**src/rtl/voice_allocator.sv**
```systemverilog
// voice_allocator
//   Polyphony controller: maps up to NVOICES held keys from the PS/2 key
//   decoder onto a bank of shared sine generators. A 3-bit scan pointer
//   visits one key per clock, so a full sweep takes 8 cycles and any key
//   change reaches the outputs within 9 cycles (1 input register + sweep).
//
//   Optional feature macro: VOICE_STEAL_EN
//     defined   : a press with all slots busy steals the oldest slot
//                 (lowest index on an age tie); the evicted key is flagged
//                 in dropped and stays silent until released and re-pressed.
//     undefined : a press with all slots busy is flagged in dropped and
//                 stays silent until released and re-pressed.
//
// Ports
//   clk        in   system clock (key decoder domain)
//   clrn       in   asynchronous active-low reset
//   key_8      in   [7:0]  level per key, bit k = key k held
//   voice_on   out  [NVOICES-1:0]     slot i active
//   voice_freq out  [16*NVOICES-1:0]  slot i frequency word at [16i+15:16i]
//   voice_key  out  [3*NVOICES-1:0]   key index owning slot i
//   voice_cnt  out  [3:0]  number of active slots
//   dropped    out  [7:0]  key held but not sounding
module voice_allocator #(
  parameter int NVOICES = 4,
  parameter int AGE_W   = 3
) (
  input  logic                   clk,
  input  logic                   clrn,
  input  logic [7:0]             key_8,
  output logic [NVOICES-1:0]     voice_on,
  output logic [16*NVOICES-1:0]  voice_freq,
  output logic [3*NVOICES-1:0]   voice_key,
  output logic [3:0]             voice_cnt,
  output logic [7:0]             dropped
);

  localparam int IW = (NVOICES > 1) ? $clog2(NVOICES) : 1;

  function automatic logic [15:0] freq_of(input logic [2:0] k);
    case (k)
      3'd0:    freq_of = 16'd714;
      3'd1:    freq_of = 16'd802;
      3'd2:    freq_of = 16'd900;
      3'd3:    freq_of = 16'd954;
      3'd4:    freq_of = 16'd1070;
      3'd5:    freq_of = 16'd1201;
      3'd6:    freq_of = 16'd1349;
      default: freq_of = 16'd1429;
    endcase
  endfunction

  logic [2:0]            ptr;
  logic [7:0]            key_q;
  logic [7:0]            h_q;
  logic [AGE_W-1:0]      age_q [NVOICES];

  logic [NVOICES-1:0]    on_n;
  logic [16*NVOICES-1:0] freq_n;
  logic [3*NVOICES-1:0]  key_n;
  logic [7:0]            drop_n;
  logic [7:0]            h_n;
  logic [AGE_W-1:0]      age_n [NVOICES];
  logic [3:0]            cnt_n;
  logic                  press, rel, free_found, own_found, do_alloc;
  logic [IW-1:0]         free_idx, own_idx, tgt;
`ifdef VOICE_STEAL_EN
  logic [IW-1:0]         steal_idx;
  logic [2:0]            steal_key;
`endif

  always_comb begin
    on_n       = voice_on;
    freq_n     = voice_freq;
    key_n      = voice_key;
    drop_n     = dropped;
    h_n        = h_q;
    age_n      = age_q;
    cnt_n      = '0;
    free_found = 1'b0;
    free_idx   = '0;
    own_found  = 1'b0;
    own_idx    = '0;
    tgt        = '0;
    do_alloc   = 1'b0;
    press      = key_q[ptr] & ~h_q[ptr];
    rel        = ~key_q[ptr] & h_q[ptr];

    // Descending scan so the lowest-index free slot is the one that sticks.
    for (int i = NVOICES - 1; i >= 0; i--) begin
      if (!voice_on[i]) begin
        free_found = 1'b1;
        free_idx   = IW'(i);
      end
    end

    for (int i = 0; i < NVOICES; i++) begin
      if (voice_on[i] && voice_key[3*i +: 3] == ptr) begin
        own_found = 1'b1;
        own_idx   = IW'(i);
      end
    end

`ifdef VOICE_STEAL_EN
    // Strict greater-than keeps the lowest index on an age tie.
    steal_idx = '0;
    steal_key = voice_key[2:0];
    for (int i = 1; i < NVOICES; i++) begin
      if (age_q[i] > age_q[steal_idx]) begin
        steal_idx = IW'(i);
        steal_key = voice_key[3*i +: 3];
      end
    end
`endif

    if (press) begin
      h_n[ptr] = 1'b1;
      if (free_found) begin
        tgt      = free_idx;
        do_alloc = 1'b1;
      end else begin
`ifdef VOICE_STEAL_EN
        tgt               = steal_idx;
        do_alloc          = 1'b1;
        drop_n[steal_key] = 1'b1;
`else
        drop_n[ptr] = 1'b1;
`endif
      end
    end else if (rel) begin
      h_n[ptr]    = 1'b0;
      drop_n[ptr] = 1'b0;
      if (own_found) begin
        on_n[own_idx]  = 1'b0;
        age_n[own_idx] = '0;
      end
    end

    if (do_alloc) begin
      for (int i = 0; i < NVOICES; i++) begin
        if (IW'(i) == tgt) begin
          on_n[i]            = 1'b1;
          key_n[3*i +: 3]    = ptr;
          freq_n[16*i +: 16] = freq_of(ptr);
          age_n[i]           = '0;
        end else if (voice_on[i] && age_q[i] != {AGE_W{1'b1}}) begin
          age_n[i] = age_q[i] + AGE_W'(1);
        end
      end
    end

    for (int i = 0; i < NVOICES; i++) begin
      cnt_n = cnt_n + 4'(on_n[i]);
    end
  end

  always_ff @(posedge clk or negedge clrn) begin
    if (!clrn) begin
      ptr        <= '0;
      key_q      <= '0;
      h_q        <= '0;
      voice_on   <= '0;
      voice_freq <= '0;
      voice_key  <= '0;
      voice_cnt  <= '0;
      dropped    <= '0;
      for (int i = 0; i < NVOICES; i++) age_q[i] <= '0;
    end else begin
      ptr        <= ptr + 3'd1;
      key_q      <= key_8;
      h_q        <= h_n;
      voice_on   <= on_n;
      voice_freq <= freq_n;
      voice_key  <= key_n;
      voice_cnt  <= cnt_n;
      dropped    <= drop_n;
      for (int i = 0; i < NVOICES; i++) age_q[i] <= age_n[i];
    end
  end

endmodule
```
**config.mk**
```make
export PLATFORM = asap7
export DESIGN_NAME = voice_allocator
export DESIGN_NICKNAME = d
export VERILOG_FILES = /design/src/rtl/voice_allocator.sv
export SDC_FILE = /design/constraint.sdc
export NUM_CORES = 1
export LEC_CHECK = 0
export BUFFER_PORTS_ARGS = -buffer_cell BUFx2_ASAP7_75t_R
export CAP_MARGIN = 25
export CORE_MARGIN = 1.2
export CORE_UTILIZATION = 50
export CORNER = TC
export DETAILED_ROUTE_END_ITERATION = 10
export PLACE_DENSITY = 0.87
export SETUP_SLACK_MARGIN = 40.0
export SLEW_MARGIN = 40
export SYNTH_ARGS = -nofsm -noshare
export SYNTH_HDL_FRONTEND = slang
export SYNTH_SLANG_ARGS = --single-unit
```
**constraint.sdc**
```tcl
# times in ps, capacitances in fF
create_clock -name clk -period 570 [get_ports clk]
set_clock_uncertainty 15 [all_clocks]
set_input_delay 28.5 -clock clk [delete_from_list [all_inputs] [get_ports clk]]
set_output_delay 28.5 -clock clk [all_outputs]
set_load 5 [all_outputs]
```
==> impl_metrics.env, run 1 <==
export IMPL_clock_sinks=86
export IMPL_power_frac_seq_pct=37.6
export IMPL_post_route_period_util_pct=89.46
export IMPL_hold_viol=0
export IMPL_coreArea_um2=124.3
export IMPL_slowest_stage="DFFASRHQNx1"
export IMPL_setup_viol=0
export IMPL_cpPeakStageDelay_ps=72
export IMPL_maxSlewViolCount=0
export IMPL_die_h_um=13.69
export IMPL_cts_root_buf="BUFx4"
export IMPL_arrival_ps=541
export IMPL_grt_pass1_wl_um=2069
export IMPL_dr_pass1_iters=4
export IMPL_layout_commonest_cell="BUFx2"
export IMPL_synth_cell_type_count=35
export IMPL_place_gp_congestion=0.5393
export IMPL_max_vdd_ir_drop_mv=6.852
export IMPL_critPathMaxFanout=24
export IMPL_start_util_pct=51.24
export IMPL_end_kind="flop"
export IMPL_drive_gt1_share_pct=37.87
export IMPL_maxCapViolations=0
export IMPL_cts_inserted_buffers=9
export IMPL_worst_pin_slew_ps=97.44
export IMPL_syn2layout_area_growth_pct=22.79
export IMPL_drt_m2_wl_um=453
export IMPL_relSlewSlack_pct=69.55
export IMPL_power_density_cell_area_nw_per_um2=11140
export IMPL_highest_layer="M5"
export IMPL_overflow=0
export IMPL_dp_cells=665
export IMPL_p_sw_share_pct=42.33
export IMPL_pre_cts_ws_ps=50.98
export IMPL_cp_data_required_time_ps=601
export IMPL_yosys_register_bits=86
export IMPL_grt_pass1_vias=4169
export IMPL_drt_wl_total_um=1274
export IMPL_switchingPower_uw=369.1
export IMPL_r2r_start="ptr[1]$_DFF_PN0_"
export IMPL_viasPerCell=6.154
export IMPL_avgSynthCellArea_um2=0.1451
export IMPL_synth_cells=439
export IMPL_clkPwrFrac_pct=12.2
export IMPL_crit_path_start_kind="flop"
export IMPL_post_route_worst_setup_slack_ps=60.08
export IMPL_reg2reg_depth=10
export IMPL_wl_m3_um=667
export IMPL_cts_resized=0
export IMPL_antenna_left=0
export IMPL_die_area_um2=187.4
export IMPL_drt_iter0_drc=126
export IMPL_combPwrFrac_pct=50.2
export IMPL_wl_per_cell_um=1.767
export IMPL_critPathTopFamily="simple AND/OR/NAND/NOR gates"
export IMPL_diodes=0
export IMPL_p_leak_uw=0.05462
export IMPL_die_width_um=13.69
export IMPL_path_cells="BUFx6f -> OR2x2 -> OA211x2 -> AO21x1 -> OR4x1 -> OR5x1 -> NAND2x1 -> FAx1 -> AO21x1 -> XOR2x2"
export IMPL_stdcell_count=721
export IMPL_min_period_ps=509.9
export IMPL_drcViolationCount=0
export IMPL_vias=4437
export IMPL_tns_ps=0
export IMPL_hpwl_um=911.7
export IMPL_reg2reg_to="voice_cnt[1]$_DFF_PN0_"
export IMPL_clkSlewWorstSetupHoldPaths_ps=27
export IMPL_ys_seq_area_share_pct=51.17
export IMPL_p_int_uw=502.7
export IMPL_io_buffers=80
export IMPL_cts_tree="done"
export IMPL_crit_buf_inv=1
export IMPL_grt_max_degree=87
export IMPL_final_cell_mix="BUFx2, DFFASRHQNx1, TIEHIx1, INVx1, OA21x2"
export IMPL_outcome="complete, no violations"
export IMPL_cts_htree_levels=3
export IMPL_worstSetupPathType="flop to flop"
export IMPL_fmax_ghz=1.961
export IMPL_m4_length_um=116
export IMPL_clk_path_buf_depth=2
export IMPL_hold_path_class="input pin to asynchronous set/reset pin"
export IMPL_ios=102
export IMPL_rows=41
export IMPL_r2r_slack_ps=60
export IMPL_gr_usage_all_layers_pct=8.270
export IMPL_final_nets=645
export IMPL_yosysWarningCount=1
export IMPL_clk_latency_ps=65
export IMPL_grt_setup_unrepaired="no"
export IMPL_cp_common_cell="AO21x1"
export IMPL_syn_cell_area_um2=63.72
==> state kept, by name (all words and copies together) (netlist names) <==
| register | flops |
|---|---|
| voice_key | 12 |
| voice_cnt | 3 |
| key_q | 8 |
| ptr | 3 |
| voice_freq | 40 |
| h_q | 8 |
| dropped | 8 |
| voice_on | 4 |
==> worst max-delay path by stage <==
stage                startpoint                endpoint  cells past startpoint  slack (ps)
2_1_floorplan  ptr[1]$_DFF_PN0_  voice_cnt[1]$_DFF_PN0_                     12          66
3_3_place_gp   ptr[0]$_DFF_PN0_  voice_cnt[1]$_DFF_PN0_                     10          67
3_5_place_dp   ptr[0]$_DFF_PN0_  voice_cnt[1]$_DFF_PN0_                     10          51
4_1_cts        ptr[0]$_DFF_PN0_  voice_cnt[1]$_DFF_PN0_                     10          44
5_1_grt        ptr[2]$_DFF_PN0_  voice_cnt[1]$_DFF_PN0_                     10          52
6_report       ptr[1]$_DFF_PN0_  voice_cnt[1]$_DFF_PN0_                     10          60
==> routing by layer <==
metal,track usage (%),vias up
M1,-,1634
M2,18.48,2417
M3,17.39,331
M4,2.132,55
M5,2.415,0
M6,0,0
M7,0,-
==> layout make-up <==
type | instances | area [um2]
Fill cell | 609 | 46.10
Sequential cell | 86 | 32.60
Multi-Input combinational cell | 228 | 23.40
Timing Repair Buffer | 130 | 10.31
Tie cell | 107 | 4.680
Inverter | 72 | 3.178
Tap cell | 82 | 2.391
Clock buffer | 11 | 1.298
Clock inverter | 5 | 0.3791
==> power groups by stage <==
| stage | combinational (uW) | clock (uW) | sequential, uW |
|---|---|---|---|
| final | 438 | 106 | 328 |
| after global routing | 456 | 113 | 331 |
| after CTS | 439 | 107 | 327 |
| after detailed placement | 434 | 0 | 333 |
| after global placement | 430 | 0 | 331 |
| after floorplan | 349 | 0 | 322 |
==> kinds of logic (layout without fill, tap and decap cells) <==
family | count (synthesis) | after routing | share of synthesized area, %
buf+inv | 123 | 218 | 11.97
compound gates | 107 | 107 | 17.73
simple gates | 104 | 104 | 14.69
flops | 86 | 86 | 51.17
xor+xnor | 15 | 15 | 3.776
fa+ha+maj | 2 | 2 | 0.5263
other cells | 2 | 107 | 0.1373
==> per-stage QoR <==
| step | hold WS [ps] | power (uW) | util [%] | area [um2] |
|---|---|---|---|---|
| after global routing | 7.674 | 900.3 | 62.92 | 78.24 |
| after CTS | 3.844 | 873.2 | 62.03 | 77.13 |
| final | 6.818 | 871.9 | 62.92 | 78.24 |
| after detailed placement | 19.00 | 766.6 | 58.75 | 73.05 |
| after floorplan | -7.663 | 670.8 | - | 68.31 |
| after global placement | 18.93 | 761.0 | 58.74 | 73.03 |
==> tightest hold or removal path, cell delays in order <==
cell   delay (ps)
BUFx2          13
BUFx2          16
BUFx2          16
BUFx4          47
==> Yosys cell counts (all sizes together) <==
| cell type | number | share of area, % |
|---|---|---|
| DFFASRHQN | 86 | 51 |
| INV | 72 | 5.0 |
| OA21 | 62 | 9.9 |
| NAND2 | 55 | 7.6 |
| BUF | 51 | 7.0 |
| AO21 | 21 | 2.9 |
| AND2 | 10 | 1.4 |
| NOR2 | 9 | 1.2 |
| OR3 | 9 | 1.2 |
| AND3 | 8 | 1.1 |
| OAI21 | 8 | 1.5 |
| XOR2 | 8 | 2.0 |
| AOI21 | 7 | 1.3 |
| XNOR2 | 7 | 1.8 |
| AOI22 | 4 | 0.92 |
| OR4 | 4 | 0.64 |
| OR2 | 3 | 0.41 |
| OR5 | 3 | 0.55 |
| AND4 | 2 | 0.32 |
| AND5 | 1 | 0.18 |
| AO22 | 1 | 0.21 |
| AO31 | 1 | 0.37 |
| AOI211 | 1 | 0.27 |
| FA | 1 | 0.32 |
| MAJ | 1 | 0.21 |
| OA211 | 1 | 0.18 |
| OAI22 | 1 | 0.23 |
| TIEHI | 1 | 0.069 |
| TIELO | 1 | 0.069 |
==> what timing repair did <==
item | 4_1_cts | 5_1_grt
hold buffers | 33 | 2
setup buffers | 0 | 3
hold endpoints to repair | 94 | 34
endpoints found under the setup margin | 0 | 1
(Power assumes the default switching activity.)
==> inputs of run 2 (changes only) <==
Settings changed: ABC_AREA set to 1.
==> run 2 against run 1 <==
  * Design area increased by 1.4%
  * Non-clock buffer count decreased by 5
  * Clock power up 13%
  * Wire length decreased by 1.0%
  * Die area rose by 1.6%
  * Sequential cell count stayed put
  * Global-route usage is 0.090 points lower
  * Sequential power fell by 7.3%
  * Clock-buffer cell count up 3
  * Largest cell class unchanged
==> impl_metrics.env, run 2 <==
export IMPL_yosysWarningCount=1
export IMPL_place_gp_congestion=0.5717
export IMPL_cts_tree="done"
export IMPL_relSlewSlack_pct=57.10
export IMPL_clock_sinks=86
export IMPL_hold_viol=0
export IMPL_gr_usage_all_layers_pct=8.180
export IMPL_stdcell_count=745
export IMPL_yosys_top_cells_count="INVx1, DFFASRHQNx1, NOR2x1"
export IMPL_maxSlewViolCount=0
export IMPL_worst_pin_slew_ps=137.3
export IMPL_r2r_start="ptr[0]$_DFF_PN0_"
export IMPL_rows=41
export IMPL_top_regs="voice_freq (40), voice_key (12)"
export IMPL_max_vdd_ir_drop_mv=4.474
export IMPL_hold_path_class="input pin to flop"
export IMPL_grt_max_degree=45
export IMPL_multi_input_area_um2=23.65
export IMPL_largest_reg_flops=40
export IMPL_crit_path_start_kind="flop"
export IMPL_drcViolationCount=0
export IMPL_diodes=0
export IMPL_cts_htree_levels=3
export IMPL_io_buffers=80
export IMPL_clk_latency_ps=65
export IMPL_cts_root_buf="BUFx4"
export IMPL_start_util_pct=51.77
export IMPL_syn2layout_area_growth_pct=22.03
export IMPL_dr_pass1_iters=4
export IMPL_drt_iter0_drc=156
export IMPL_dp_cells=691
export IMPL_tns_ps=0
export IMPL_ys_flop_type="DFFASRHQNx1"
export IMPL_maxCapViolations=0
export IMPL_regArea_um2=32.60
export IMPL_viasPerCell=5.905
export IMPL_netlist_area_leader_share_pct=50.17
export IMPL_die_h_um=13.80
export IMPL_design_area_um2=79.30
export IMPL_clkSlewWorstSetupHoldPaths_ps=25
export IMPL_critPathMaxFanout=25
export IMPL_worstSetupPathType="flop to flop"
export IMPL_min_period_ps=499.6
export IMPL_layout_commonest_cell="BUFx2"
export IMPL_die_area_um2=190.4
export IMPL_p_leak_uw=0.05242
export IMPL_avgSynthCellArea_um2=0.1407
export IMPL_arrival_ps=533
export IMPL_cp_data_required_time_ps=603
export IMPL_outcome="complete, no violations"
export IMPL_end_kind="flop"
export IMPL_wl_per_cell_um=1.693
export IMPL_yosys_register_bits=86
export IMPL_grt_setup_unrepaired="no"
export IMPL_ys_seq_area_share_pct=50.17
export IMPL_power_uw=871.2
export IMPL_post_route_period_util_pct=87.64
export IMPL_syn_cell_area_um2=64.98
export IMPL_power_density_cell_area_nw_per_um2=10990
export IMPL_antenna_left=0
export IMPL_postPlaceCellArea_um2=74.20
export IMPL_yosysMostFrequentCell="INVx1"
export IMPL_hpwl_um=935.4
export IMPL_fmax_ghz=2.002
export IMPL_setup_viol=0
export IMPL_vias=4399
export IMPL_coreArea_um2=125.5
export IMPL_drive_gt1_share_pct=31.07
export IMPL_overflow=0
export IMPL_cts_inserted_buffers=9
export IMPL_yosys_area_top_type="DFFASRHQNx1"
export IMPL_n_fill_cell=625
export IMPL_die_width_um=13.80
export IMPL_final_cell_mix="BUFx2, INVx1, DFFASRHQNx1, TIEHIx1, NOR2x1"
export IMPL_largest_register="voice_freq"
export IMPL_grt_pass1_wl_um=2054
export IMPL_critical_path_startpoint="ptr[0]$_DFF_PN0_"
export IMPL_synthTopCellsByArea="DFFASRHQNx1, NOR2x1, INVx1"
export IMPL_final_nets=670
export IMPL_clk_path_buf_depth=2
export IMPL_hp_start="key_8[5]"
export IMPL_drt_wl_total_um=1261
export IMPL_synth_cells=462
export IMPL_synth_cell_type_count=33
export IMPL_final_core_util_pct=63.17
export IMPL_async_flop_share_pct=100.0
export IMPL_ios=102
export IMPL_grt_pass1_vias=4125
run 2: worst paths after layout:
check                                              to  slack (ps)  cells past startpoint
setup / recovery               voice_cnt[1]$_DFF_PN0_          70                     14
setup reg to reg               voice_cnt[1]$_DFF_PN0_          70                     14
max in group asynchronous  voice_freq[35]$_DFFE_PN0P_         427                      7
hold reg to reg            voice_freq[41]$_DFFE_PN0P_          42                      1
min in group asynchronous          key_q[7]$_DFF_PN0_          16                      5
hold / removal                     key_q[5]$_DFF_PN0_          14                      5
run 2: power breakdown:
group          total [uW]  switching, uW  leakage, uW  internal, uW
clock                 120           58.2      0.00253          61.6
sequential            304           43.3       0.0147           261
combinational         447            268       0.0352           179
run 2: cell type report:
type	count	area share, %
Tap cell	82	3.015
Clock inverter	1	0.1287
Inverter	100	5.681
Tie cell	107	5.902
Multi-Input combinational cell	230	29.82
Timing Repair Buffer	125	12.01
Sequential cell	86	41.11
Clock buffer	14	2.335
run 2: cells by family after synthesis:
| family | synth area share (%) |
|---|---|
| and+or+nand+nor | 16.22 |
| xor gates and xnor gates | 3.702 |
| DFF | 50.17 |
| adders and majority gates | 0.3141 |
| buffers and inverters | 13.39 |
| other | 0.1346 |
| AOI/OAI and AO/OA | 16.06 |
run 2: through the flow:
step                      worst slack [ps]  hold WS (ps)
after floorplan                      92.66        -7.663
after global placement               55.71         19.05
after detailed placement             40.41         19.00
after CTS                            49.90         2.123
after global routing                 52.54         11.17
final                                70.43         14.05
run 2: routing by layer:
metal	wire length [um]	global-route usage, %	share of wire, %
M2	446	18.10	35
M3	626	16.81	50
M5	50	2.572	4.0
M7	0	0	0
M6	0	0	0
M4	138	2.688	11
run 2: critical path, stage by stage (launching register included):
cell         delay (ps)
DFFASRHQNx1          84
BUFx6f               42
INVx5                25
NAND2x1              14
AOI21x1              15
OAI21x1              16
NAND2x2              26
NOR2x2               43
NAND2x2              29
NOR2x2               14
AO21x1               31
FAx1                 39
BUFx3                26
AOI21x1              11
XOR2x2               38
run 2: what timing repair did:
item / in CTS / in global routing
setup buffers: 1 / 0
pin swaps: 1 / 0
resized for setup: 0 / 1
hold endpoints to repair: 50 / 13
hold buffers: 34 / 2
setup endpoints to repair: 2 / 2
